File: src/rtl/dic_pkg.sv
// rtl/dic_pkg.sv - alarm message ROM, ASCII constants and FSM state types
package dic_pkg;

  localparam logic [7:0] ASC_CR = 8'h0D;
  localparam logic [7:0] ASC_LF = 8'h0A;

  localparam int MSG_ALARM_LEN = 7;

  // Element 0 is the first byte on the wire: "ALARM\r\n"
  localparam logic [MSG_ALARM_LEN-1:0][7:0] MSG_ALARM =
    {ASC_LF, ASC_CR, 8'h4D, 8'h52, 8'h41, 8'h4C, 8'h41};

  typedef enum logic {
    R_IDLE,
    R_RING
  } ring_state_e;

  typedef enum logic {
    TX_IDLE,
    TX_SEND
  } tx_state_e;

endpackage

File: src/rtl/dic_msg_tx.sv
// rtl/dic_msg_tx.sv - ROM-indexed byte serializer over a valid/ready handshake
module dic_msg_tx
  import dic_pkg::*;
#(
  parameter int                     LEN = MSG_ALARM_LEN,
  parameter logic [LEN-1:0][7:0]    ROM = MSG_ALARM
) (
  input  logic       clk,
  input  logic       rst,
  input  logic       start,
  input  logic       txReady,
  output logic [7:0] txData,
  output logic       txValid,
  output logic       busy
);

  localparam int IDX_W = (LEN > 1) ? $clog2(LEN) : 1;
  localparam logic [IDX_W-1:0] IDX_LAST = IDX_W'(LEN - 1);

  tx_state_e        state_q, state_d;
  logic [IDX_W-1:0] idx_q, idx_d;
  logic [7:0]       data_q, data_d;

  always_ff @(posedge clk) begin
    if (rst) begin
      state_q <= TX_IDLE;
      idx_q   <= '0;
      data_q  <= 8'h00;
    end else begin
      state_q <= state_d;
      idx_q   <= idx_d;
      data_q  <= data_d;
    end
  end

  // A start while sending is ignored, so a frame is never restarted or cut short.
  always_comb begin
    state_d = state_q;
    idx_d   = idx_q;
    data_d  = data_q;
    unique case (state_q)
      TX_IDLE: begin
        if (start) begin
          state_d = TX_SEND;
          idx_d   = '0;
          data_d  = ROM[0];
        end
      end
      TX_SEND: begin
        if (txReady) begin
          if (idx_q == IDX_LAST) begin
            state_d = TX_IDLE;
            idx_d   = '0;
            data_d  = 8'h00;
          end else begin
            idx_d  = idx_q + 1'b1;
            data_d = ROM[idx_d];
          end
        end
      end
      default: state_d = TX_IDLE;
    endcase
  end

  assign txData  = data_q;
  assign txValid = (state_q == TX_SEND);
  assign busy    = (state_q == TX_SEND);

endmodule

File: src/rtl/dic_alarm_ring.sv
// rtl/dic_alarm_ring.sv - alarm digit match, timed ring with 1 Hz blink, UART alarm message
module dic_alarm_ring
  import dic_pkg::*;
#(
  parameter int RING_SECS = 10,
  parameter int MSG_LEN   = MSG_ALARM_LEN
) (
  input  logic       clk,
  input  logic       rst,
  input  logic       oneSecStrobe,
  input  logic       dicRun,
  input  logic       alarm_activated,
  input  logic [3:0] dicMtens,
  input  logic [3:0] dicMones,
  input  logic [3:0] dicStens,
  input  logic [3:0] dicSones,
  input  logic [3:0] di_AMtens,
  input  logic [3:0] di_AMones,
  input  logic [3:0] di_AStens,
  input  logic [3:0] di_ASones,
  input  logic       txReady,
  output logic [7:0] txData,
  output logic       txValid,
  output logic       alarm_ring,
  output logic       alarm_blink
);

  ring_state_e ring_state_q, ring_state_d;
  logic [7:0]  cnt_q, cnt_d;
  logic        blink_q, blink_d;
  logic        match_prev_q, match_prev_d;
  logic        match;
  logic        trigger;
  logic        tx_busy;

  assign match = alarm_activated & dicRun &
                 (dicMtens == di_AMtens) & (dicMones == di_AMones) &
                 (dicStens == di_AStens) & (dicSones == di_ASones);
  assign match_prev_d = match;
  assign trigger      = match & ~match_prev_q;

  always_ff @(posedge clk) begin
    if (rst) begin
      ring_state_q <= R_IDLE;
      cnt_q        <= 8'd0;
      blink_q      <= 1'b0;
      match_prev_q <= 1'b0;
    end else begin
      ring_state_q <= ring_state_d;
      cnt_q        <= cnt_d;
      blink_q      <= blink_d;
      match_prev_q <= match_prev_d;
    end
  end

  // In R_IDLE strobes are ignored, so a strobe coinciding with the trigger
  // cannot eat into the freshly loaded count.
  always_comb begin
    ring_state_d = ring_state_q;
    cnt_d        = cnt_q;
    blink_d      = blink_q;
    unique case (ring_state_q)
      R_IDLE: begin
        if (trigger) begin
          ring_state_d = R_RING;
          cnt_d        = 8'(RING_SECS);
          blink_d      = 1'b1;
        end
      end
      R_RING: begin
        if (!alarm_activated) begin
          ring_state_d = R_IDLE;
          cnt_d        = 8'd0;
          blink_d      = 1'b0;
        end else if (oneSecStrobe) begin
          if (cnt_q == 8'd1) begin
            ring_state_d = R_IDLE;
            cnt_d        = 8'd0;
            blink_d      = 1'b0;
          end else if (cnt_q != 8'd0) begin
            cnt_d   = cnt_q - 8'd1;
            blink_d = ~blink_q;
          end
        end
      end
      default: ring_state_d = R_IDLE;
    endcase
  end

  assign alarm_ring  = (ring_state_q == R_RING);
  assign alarm_blink = blink_q;

  dic_msg_tx #(
    .LEN (MSG_LEN),
    .ROM (MSG_ALARM)
  ) u_msg_tx (
    .clk     (clk),
    .rst     (rst),
    .start   (trigger & ~tx_busy),
    .txReady (txReady),
    .txData  (txData),
    .txValid (txValid),
    .busy    (tx_busy)
  );

endmodule

File: config.mk
export PLATFORM = asap7
export DESIGN_NAME = dic_alarm_ring
export DESIGN_NICKNAME = d
export VERILOG_FILES = /design/src/rtl/dic_pkg.sv /design/src/rtl/dic_msg_tx.sv /design/src/rtl/dic_alarm_ring.sv
export SDC_FILE = /design/constraint.sdc
export NUM_CORES = 1
export LEC_CHECK = 0
export BUFFER_PORTS_ARGS = -buffer_cell BUFx2_ASAP7_75t_R
export CAP_MARGIN = 10
export CORE_ASPECT_RATIO = 0.7
export CORE_UTILIZATION = 25
export CORNER = BC
export CTS_CLUSTER_SIZE = 40
export DETAILED_ROUTE_END_ITERATION = 10
export PLACE_DENSITY = 0.42
export RECOVER_POWER = 50
export REMOVE_ABC_BUFFERS = 1
export SYNTH_ARGS = -nofsm -noshare
export SYNTH_HDL_FRONTEND = slang
export SYNTH_HIERARCHICAL = 1
export SYNTH_MINIMUM_KEEP_SIZE = 0
export SYNTH_SLANG_ARGS = --single-unit
File: constraint.sdc
# times in ps, capacitances in fF
create_clock -name clk -period 252 [get_ports clk]
set_input_delay 12.6 -clock clk [delete_from_list [all_inputs] [get_ports clk]]
set_output_delay 12.6 -clock clk [all_outputs]
set_load 0.5 [all_outputs]
==> results.py, run 1 <==
metrics = {
    "floorplan": {
        "die-width_um": 12.7,
        "floorplan.core_area_um2": 77.6,
        "num_io_pins": 49,
        "floorplan_die_height_um": 9.50,
        "fp-row-count": 27,
        "initial_util_pct": 25.9,
        "total_die_area_um2": 121,
    },
    "critical_path": {
        "setup.worst_path.end_class": "register",
        "critical_path.top_delay_family": "simple AND/OR/NAND/NOR gates",
        "reg2reg_setup_slack_ps": 61,
        "worst-path-buf-inv": 0,
        "crit-reg2reg-launch": "cnt_q[1]",
        "cp_data_required_time_ps": 280,
        "category_of_the_most_critical_setup_path": "register to register",
        "crit_path_start": "cnt_q[1]",
        "timing.critical_path.from_type": "register",
        "cp.arrival_ps": 219,
        "critical_path.slowest_cell": "DFFHQNx1",
        "slowest_delay_ps": 53,
        "crit_path_max_fanout": 7,
        "critical_path.cell_chain": "AND4x1 -> AO21x1 -> OR3x1 -> OR4x1 -> AND2x2 -> AOI221x1",
    },
    "cts": {
        "tritoncts.num_buffers": 3,
        "numClockSinks": 21,
        "cts.reportedPaths.clkPinSlew_ps": 19,
        "number_of_buffers_inserted_to_repair_setup_after_cts": 0,
        "cts_htree_levels": 1,
        "insertion_delay_ps": 40,
        "tritoncts": "done",
        "clock_root_buffer": "BUFx4",
        "cts-root-to-sink-buffers": 2,
    },
    "sta": {
        "grt_setup_unrepaired": "false",
        "worst_slew_pin_slew_ps": 66.2,
        "fmaxAchievable_mhz": 5230,
        "slew_viol_final": 0,
        "setup_tns_ps": 0,
        "clock_skew_ps": 2.39,
        "final_worst_path_cycle_share_pct": 75.9,
        "setup_violations": 0,
        "post-route-worst-setup-slack_ps": 60.7,
        "finalWorstPathRequiredPeriod_ps": 191,
        "maxSlewHeadroom_pct": 79.3,
        "hold_viol": 0,
    },
    "placed_design": {
        "gp_routability_congestion": 0.539,
        "preCtsSetupSlack_ps": 17.4,
        "io_buffer_count": 46,
        "place.detailed.hpwl_um": 347,
    },
    "power": {
        "ir_drop_mv": 3.26,
        "power-per-cell-area_nw_per_um2": 10200,
        "cell_internal_pwr_mw": 0.201,
        "clk_network_pwr_share_pct": 37.6,
        "sw_frac_of_total_pct": 21.7,
        "power.leakage_nw": 15.8,
        "sequential_cell_fraction_of_total_power_pct": 48.5,
        "comb_power_share_pct": 13.9,
        "power_switching_mw": 0.0558,
    },
    "synth": {
        "yosysWarnings": 33,
        "cell_area_after_technology_mapping_um2": 20.1,
        "synth_largest_type_area_fraction_pct": 30.5,
        "synth_simple_gate_area_share_pct": 21.3,
        "synth.most_common_cell": "INVx1",
        "synth_top_area_cell": "DFFHQNx1",
        "async_reset_ff_share_pct": 0,
        "synth_compound_area_share_pct": 30.3,
        "synth-xor-area-share_pct": 7.26,
        "synth_commonest_cells": "INVx1 (31), DFFHQNx1 (21), AO21x1 (13), OA21x2 (9), AND3x1 (7)",
        "post_synth_main_area_contributors": "DFFHQNx1 (31%), INVx1 (6.8%), AO21x1 (5.7%)",
        "dominantRegCellSynth": "DFFHQNx1",
        "synth-adder-area-share_pct": 0,
        "yosysSeqAreaShare_pct": 30.5,
        "synthCells": 166,
        "synthDistinctLibCells": 40,
        "synthesis_stage_register_bit_count": 21,
        "main_combinational_cell_family_by_area_after_synthesis": "compound AO/OA/AOI/OAI gates",
        "postSynthAreaPerCell_um2": 0.121,
    },
    "route": {
        "m3_wirelength_um": 172,
        "drt-wirelength-per-cell_um": 1.60,
        "detailedRoute.firstPassIterationCount": 3,
        "number_of_drc_violations_after_detailed_routing_iteration_0": 32,
        "drt-vias-per-instance": 6.01,
        "vias": 1604,
        "detail_route.wirelength_um": 427,
        "m4RoutedLength_um": 30,
        "drt-m2-wl_um": 196,
        "drc": 0,
        "final_antenna_net_count": 0,
    },
    "outcome": {
        "outcome": "finished, final reports clean",
    },
    "finish": {
        "design.final.nets": 252,
        "antenna-diode-count": 0,
        "synthToLayoutAreaGrowth_pct": 25.4,
        "final_layout_size_suffix_gt1_share_pct": 44.1,
    },
    "job": {
        "drv_cap": 0,
    },
    "worst_hold_path": {
        "timing.hold.worst.class": "primary input to register",
        "hp-start": "oneSecStrobe",
    },
    "global_routing": {
        "grt_start_max_net_pins": 13,
        "overflow_after_grt": 0,
        "first_global_vias": 1573,
        "grtUsageTotal_pct": 4.38,
        "grt_first_pass_wirelength_um": 693,
    },
}
final cells by class:
| cell class | count | area, um2 |
|---|---|---|
| sequential | 21 | 6.12 |
| tap | 54 | 1.57 |
| fill | 384 | 52.4 |
| timing repair buffer | 47 | 3.43 |
| multi-input combinational | 104 | 11.8 |
| tie | 2 | 0.0875 |
| inverter | 35 | 1.62 |
| clock buffer | 4 | 0.539 |
layer usage:
metal  part of all wire [%]  GRT usage, %  vias up
M7                        0             0        -
M6                        0             0        0
M1                        -             -      673
M2                       46          10.4      811
M3                       40          7.48       80
M4                      7.0          2.32       40
M5                      6.3          1.20        0
sequential cells by signal, summed over array words and instances, names as in the netlist:
name and flops:
u_msg_tx/busy 1, u_msg_tx/txData 6, alarm_blink 1, cnt_q 8, alarm_ring 1, u_msg_tx/idx_q 3, match_prev_q 1
power by group through the flow:
stage	registers [mW]	clock network [mW]	logic, mW
after global placement	0.130	0	0.0357
final	0.125	0.0966	0.0358
after detailed placement	0.130	0	0.0355
after CTS	0.125	0.0994	0.0359
after floorplan	0.130	0	0.0170
after global routing	0.125	0.102	0.0376
cell usage in the layout, fill, tap and decap left out, types with 6 or more instances in the layout:
cell type   n
NAND2x1     6
DFFHQNx1   21
AND2x2      6
OA211x2     6
BUFx2      47
AO21x1     13
OA21x2      9
AND3x1      7
INVx1      32
worst paths after layout:
path	end	cells after the start
hold / removal	alarm_ring	4
hold reg to reg	cnt_q[7]	1
setup / recovery	cnt_q[2]	6
setup reg to reg	cnt_q[2]	6
per-stage QoR:
step	hold slack [ps]	utilization (%)	instance area (um2)	total power [mW]	cells
global placement	37.3	31.7	24.6	0.165	262
CTS	2.37	32.5	25.2	0.260	267
floorplan	7.86	-	19.7	0.147	162
detailed placement	37.1	31.7	24.6	0.165	262
global route	2.98	32.5	25.2	0.264	267
finish	3.42	32.5	25.2	0.257	267
kinds of logic after synthesis:
| kind of cell | Yosys count |
|---|---|
| AOI/OAI and AO/OA | 51 |
| other | 1 |
| and+or+nand+nor | 44 |
| xor gates and xnor gates | 9 |
| DFF | 21 |
| buffers and inverters | 40 |
worst reg2reg max path, delay by kind of cell, from the launching register on:
family | cells | stage delay (ps)
AND/OR/NAND/NOR | 4 | 98
AO/OA/AOI/OAI | 2 | 29
flip-flops | 1 | 53
what timing repair did:
action                     4_1_cts  5_1_grt
hold buffers                     1        0
hold endpoints to repair         7        0
resized for setup                0        0
setup endpoints to repair        0        0
Note: power is estimated with default switching activity, not from simulation.
==> inputs of run 2 (changes only) <==
--- a/config.mk
+++ b/config.mk
@@ -5,6 +5,7 @@
 export SDC_FILE = /design/constraint.sdc
 export NUM_CORES = 1
 export LEC_CHECK = 0
+export ABC_AREA = 1
 export BUFFER_PORTS_ARGS = -buffer_cell BUFx2_ASAP7_75t_R
 export CAP_MARGIN = 10
 export CORE_ASPECT_RATIO = 0.7
==> constraint.sdc (replaced) <==
# times in ps, capacitances in fF
create_clock -name clk -period 170 [get_ports clk]
set_input_delay 8.5 -clock clk [delete_from_list [all_inputs] [get_ports clk]]
set_output_delay 8.5 -clock clk [all_outputs]
set_load 0.5 [all_outputs]
==> run 2 against run 1 <==
  * The run now ends with negative setup slack unresolved
  * Design area grew 43%
  * Flip-flop and latch count is the same
  * Critical endpoint is now cnt_q[4]
  * Final cell count grew 45%
  * Largest power group unchanged
==> results.py, run 2 <==
metrics = {
    "route": {
        "drt-vias-per-instance": 5.41,
        "drt-wirelength-per-cell_um": 1.42,
        "drc": 0,
        "detail_route.wirelength_um": 548,
        "detailedRoute.firstPassIterationCount": 3,
        "vias": 2087,
        "number_of_drc_violations_after_detailed_routing_iteration_0": 40,
        "final_antenna_net_count": 0,
    },
    "finish": {
        "nFillCells": 528,
        "antenna-diode-count": 0,
        "largest-register": "cnt_q",
        "post_layout_nonfiller_instances": 386,
        "final_design_area_no_fill_um2": 36.0,
        "largest_register_ffs": 8,
        "final_core_util_pct": 34.8,
        "design.final.nets": 363,
        "synthToLayoutAreaGrowth_pct": 33.4,
        "layout.cells.most_common": "BUFx2",
        "final_layout_size_suffix_gt1_share_pct": 42.3,
        "most-common-layout-cells": "BUFx2 (54), INVx1 (41), NAND2x1 (38)",
    },
    "placed_design": {
        "place.detailed.hpwl_um": 463,
        "placed_cells_incl_taps": 372,
        "preCtsSetupSlack_ps": -23.3,
        "gp_routability_congestion": 0.528,
        "io_buffer_count": 46,
        "placedInstanceArea_um2": 34.6,
    },
    "floorplan": {
        "initial_util_pct": 26.1,
        "floorplan.core_area_um2": 104,
        "die-width_um": 14.4,
        "floorplan_die_height_um": 10.7,
        "num_io_pins": 49,
        "total_die_area_um2": 154,
        "fp-row-count": 31,
    },
    "sta": {
        "fmaxAchievable_mhz": 5600,
        "final_worst_path_cycle_share_pct": 105,
        "grt_setup_unrepaired": "true",
        "finalWorstPathRequiredPeriod_ps": 179,
        "hold_viol": 0,
        "setup_violations": 9,
        "slew_viol_final": 0,
        "maxSlewHeadroom_pct": 81.9,
        "post-route-worst-setup-slack_ps": -8.68,
        "clock_skew_ps": 2.08,
        "worst_slew_pin_slew_ps": 57.9,
    },
    "global_routing": {
        "overflow_after_grt": 0,
        "grt_m3_usage_pct": 7.40,
        "grt_start_max_net_pins": 14,
        "first_global_vias": 2077,
        "grt_first_pass_wirelength_um": 900,
        "globalRoute.busiestLayer": "M2",
        "grtUsageTotal_pct": 4.57,
        "global_route_m4_utilization_pct": 2.58,
        "grt_use_m2_pct": 10.9,
    },
    "power": {
        "power-per-cell-area_nw_per_um2": 10700,
        "power.leakage_nw": 25.5,
        "fin_total_pwr_mw": 0.384,
        "ir_drop_mv": 3.10,
    },
    "synth": {
        "yosysWarnings": 33,
        "dominantRegCellSynth": "DFFHQNx1",
        "synth_largest_type_area_fraction_pct": 22.7,
        "post_synth_main_area_contributors": "DFFHQNx1 (23%), NAND2x1 (12%), AOI21x1 (9.9%)",
        "synthDistinctLibCells": 34,
        "synthCells": 235,
        "yosysSeqAreaShare_pct": 22.7,
        "cell_area_after_technology_mapping_um2": 27.0,
        "async_reset_ff_share_pct": 0,
        "synth_commonest_cells": "INVx1 (42), NAND2x1 (38), AOI21x1 (23), DFFHQNx1 (21), NOR2x1 (19)",
        "synth_top_area_cell": "DFFHQNx1",
        "postSynthAreaPerCell_um2": 0.115,
        "synthesis_stage_register_bit_count": 21,
        "synth.most_common_cell": "INVx1",
    },
    "cts": {
        "numClockSinks": 21,
        "cts-root-to-sink-buffers": 2,
        "cts.reportedPaths.clkPinSlew_ps": 19,
        "tritoncts": "done",
        "tritoncts.num_buffers": 3,
        "clock_root_buffer": "BUFx4",
        "insertion_delay_ps": 40,
        "cts_htree_levels": 1,
    },
    "outcome": {
        "outcome": "finished, violations left",
        "failed_checks": "negative setup slack",
    },
    "critical_path": {
        "cp.arrival_ps": 217,
        "crit_path_max_fanout": 8,
        "cp_data_required_time_ps": 209,
        "setup.worst_path.end_class": "register",
        "timing.critical_path.from_type": "register",
        "category_of_the_most_critical_setup_path": "register to register",
    },
    "worst_hold_path": {
        "timing.hold.worst.class": "primary input to register",
    },
    "job": {
        "drv_cap": 0,
    },
}
## run 2: logic make-up after synthesis
| family | count (synthesis) | synth area share, % |
|---|---|---|
| compound gates | 57 | 24.8 |
| other cells | 1 | 0.162 |
| xor+xnor | 8 | 4.81 |
| buf+inv | 58 | 12.7 |
| simple gates | 90 | 34.8 |
| flops | 21 | 22.7 |
## run 2: final timing paths
check	start	to	slack [ps]	cells after the start
worst min register to register	u_msg_tx/txData[6]	u_msg_tx/txData[6]	41	1
worst max register to register	cnt_q[0]	cnt_q[4]	-9	10
worst max-delay path	cnt_q[0]	cnt_q[4]	-9	10
worst min-delay path	txReady	u_msg_tx/busy	1	4
## run 2: worst max-delay path: stages (launching register included)
cell and delay (ps):
DFFHQNx1 46, NAND2x2 17, NOR2x2 11, NAND2x2 14, INVx4 7, NAND2x2 7
AO21x2 25, BUFx6f 18, INVx11 7, OAI21x1 11, AOI21x1 9
## run 2: area by class of cell
type | instances | area [um2] | share of cell area [%]
Multi-Input combinational cell | 155 | 17.4 | 48.3
Timing Repair Buffer | 93 | 7.71 | 21.4
Sequential cell | 21 | 6.12 | 17.0
Inverter | 49 | 2.48 | 6.89
Tap cell | 62 | 1.81 | 5.03
Clock buffer | 4 | 0.379 | 1.05
Tie cell | 2 | 0.0875 | 0.243
## run 2: what timing repair did
| item | 4_1_cts | 5_1_grt |
|---|---|---|
| endpoints found under the hold margin | 9 | 0 |
| setup buffers | 2 | 3 |
| setup endpoints to repair | 9 | 9 |
| hold buffers | 5 | 0 |
| gates resized for setup | 1 | 3 |
| pin swaps | 4 | 16 |
## run 2: per-layer routing
layer	wire [um]	share of wire, %
M6	0	0
M4	54	9.9
M3	213	39
M7	0	0
M5	32	5.8
M2	247	45
## run 2: through the flow
stage	hold slack [ps]	TNS, ps
final	1.38	-63.2
after global routing	0.447	-138
after CTS	0.546	-113
after detailed placement	25.6	-284
after global placement	25.7	-281
after floorplan	3.23	-228
## run 2: power by group
part	leakage (nW)	total (mW)	internal, mW	switching (mW)
sequential	3.47	0.185	0.185	0.00000733
combinational	21.8	0.0844	0.0430	0.0414
clock	0.272	0.114	0.0502	0.0642
==> inputs of run 3 (changes only) <==
--- a/config.mk
+++ b/config.mk
@@ -5,7 +5,6 @@
 export SDC_FILE = /design/constraint.sdc
 export NUM_CORES = 1
 export LEC_CHECK = 0
-export ABC_AREA = 1
 export BUFFER_PORTS_ARGS = -buffer_cell BUFx2_ASAP7_75t_R
 export CAP_MARGIN = 10
 export CORE_ASPECT_RATIO = 0.7
@@ -13,7 +12,7 @@
 export CORNER = BC
 export CTS_CLUSTER_SIZE = 40
 export DETAILED_ROUTE_END_ITERATION = 10
-export PLACE_DENSITY = 0.42
+export PLACE_DENSITY = 0.44
 export RECOVER_POWER = 50
 export REMOVE_ABC_BUFFERS = 1
 export SYNTH_ARGS = -nofsm -noshare
==> run 3 against run 2 <==
  * The flow still finishes with violations (negative setup slack)
  * Design area fell by 19%
  * Core utilization increased by 2.8 points
  * Hold slack better by 0.96 ps
  * Register-to-register slack gained 6 ps
  * Routed wire length down 15%
  * Setup slack better by 5.5 ps
  * First-iteration DRC count increased by 5.0%
  * Count of clock-buffer cells in the layout unchanged
  * Sequential power about the same
  * Total power is 0.54% higher
  * Critical endpoint is now cnt_q[2]
==> results.py, run 3 (same netlist as run 1, synthesis figures left out) <==
metrics = {
    "sta": {
        "setup_violations": 1,
        "slew_viol_final": 0,
        "post-route-worst-setup-slack_ps": -3.14,
        "maxSlewHeadroom_pct": 79.2,
        "worst_slew_pin_slew_ps": 66.6,
        "fmaxAchievable_mhz": 5780,
        "final_worst_path_cycle_share_pct": 102,
        "finalWorstPathRequiredPeriod_ps": 173,
        "grt_setup_unrepaired": "true",
        "clock_skew_ps": 2.16,
        "hold_viol": 0,
    },
    "critical_path": {
        "crit-reg2reg-launch": "cnt_q[3]",
        "category_of_the_most_critical_setup_path": "register to register",
        "cp_data_required_time_ps": 200,
        "cp.arrival_ps": 203,
        "timing.critical_path.from_type": "register",
        "worstRegToRegCells": 6,
        "r2r_end": "cnt_q[2]",
        "crit_path_start": "cnt_q[3]",
        "crit_path_max_fanout": 4,
        "reg2reg_setup_slack_ps": -3,
        "timing.critical_path.to": "cnt_q[2]",
        "setup.worst_path.end_class": "register",
    },
    "finish": {
        "nFillCells": 390,
        "synthToLayoutAreaGrowth_pct": 45.2,
        "largest_register_ffs": 8,
        "final_layout_size_suffix_gt1_share_pct": 54.7,
        "layout.cells.most_common": "BUFx2",
        "final_design_area_no_fill_um2": 29.2,
        "post_layout_nonfiller_instances": 310,
        "antenna-diode-count": 0,
        "most-common-layout-cells": "BUFx2 (48), BUFx3 (42), INVx1 (30)",
        "design.final.nets": 295,
        "final-seq-area_um2": 6.12,
        "area_taken_by_multi_input_logic_gates_um2": 12.0,
        "largest-register": "cnt_q",
    },
    "placed_design": {
        "place.detailed.hpwl_um": 376,
        "preCtsSetupSlack_ps": -51.4,
        "placed_cells_incl_taps": 292,
        "placedInstanceArea_um2": 27.2,
        "gp_routability_congestion": 0.517,
        "io_buffer_count": 46,
    },
    "route": {
        "drc": 0,
        "vias": 1781,
        "drt-vias-per-instance": 5.75,
        "final_antenna_net_count": 0,
        "number_of_drc_violations_after_detailed_routing_iteration_0": 42,
        "detailedRoute.firstPassIterationCount": 4,
        "drt-m2-wl_um": 201,
        "detail_route.wirelength_um": 464,
        "m3_wirelength_um": 193,
        "drt-wirelength-per-cell_um": 1.50,
        "m4RoutedLength_um": 39,
    },
    "floorplan": {
        "floorplan_die_height_um": 9.50,
        "total_die_area_um2": 121,
        "die-width_um": 12.7,
        "num_io_pins": 49,
        "fp-row-count": 27,
        "initial_util_pct": 25.9,
        "floorplan.core_area_um2": 77.6,
    },
    "global_routing": {
        "first_global_vias": 1738,
        "grt_first_pass_wirelength_um": 748,
        "overflow_after_grt": 0,
        "grtUsageTotal_pct": 4.73,
        "grt_start_max_net_pins": 13,
    },
    "cts": {
        "cts-root-to-sink-buffers": 2,
        "cts.reportedPaths.clkPinSlew_ps": 19,
        "insertion_delay_ps": 40,
        "cts_htree_levels": 1,
        "clock_root_buffer": "BUFx4",
        "numClockSinks": 21,
        "tritoncts.num_buffers": 3,
        "tritoncts": "done",
    },
    "outcome": {
        "outcome": "finished, violations left",
        "failed_checks": "negative setup slack",
    },
    "job": {
        "drv_cap": 0,
    },
    "worst_hold_path": {
        "timing.hold.worst.class": "primary input to register",
    },
    "power": {
        "power-per-cell-area_nw_per_um2": 13200,
        "ir_drop_mv": 3.73,
        "fin_total_pwr_mw": 0.386,
        "power.leakage_nw": 21.6,
    },
}
run 3: worst min-delay path by stage:
stage	startpoint	to	cells past startpoint
after floorplan	rst	cnt_q[6]	1
after global placement	alarm_activated	cnt_q[0]	4
after detailed placement	alarm_activated	cnt_q[0]	4
after CTS	txReady	u_msg_tx/txData[4]	3
after global routing	txReady	u_msg_tx/txData[4]	3
final	txReady	u_msg_tx/txData[4]	3
run 3: repair_timing:
| action | in CTS | in global routing |
|---|---|---|
| endpoints found under the setup margin | 9 | 7 |
| hold endpoints to repair | 8 | 0 |
| gates resized for setup | 1 | 3 |
| hold buffers | 3 | 0 |
| setup buffers | 4 | 7 |
| pin swaps | 9 | 16 |
run 3: area by class of cell:
| class | instances | area share, % |
|---|---|---|
| clock buffers | 4 | 1.85 |
| flip-flops and latches | 21 | 21.0 |
| repair buffers | 90 | 24.6 |
| tie cells | 2 | 0.300 |
| well taps | 54 | 5.40 |
| inverters | 35 | 5.75 |
| multi-input cells | 104 | 41.1 |
run 3: power breakdown:
part / switching, mW / internal [mW]
clock network: 0.0619 / 0.0821
logic: 0.0221 / 0.0347
registers: 0.00000257 / 0.185
run 3: metal layers:
metal	up-vias	GRT usage, %	part of all wire (%)
M7	-	0	0
M6	0	0	0
M4	43	2.06	8.4
M5	0	1.55	6.5
M2	891	11.2	43
M3	87	8.26	42
M1	760	-	-
run 3: stage by stage:
stage / utilization [%] / hold WS [ps] / TNS [ps]
2_1_floorplan: - / 3.76 / -306
3_5_place_dp: 35.1 / 38.8 / -786
6_report: 37.6 / 2.34 / -3.14
3_3_place_gp: 35.1 / 38.6 / -756
4_1_cts: 36.6 / 1.71 / -13.2
5_1_grt: 37.6 / 1.63 / -40.1
run 3: worst max-delay path, stage by stage (launching register included):
cell,delay (ps)
DFFHQNx1,47
AND4x1,17
AO21x1,19
OR3x1,26
OR4x1,27
AND2x2,16
AOI221x1,10
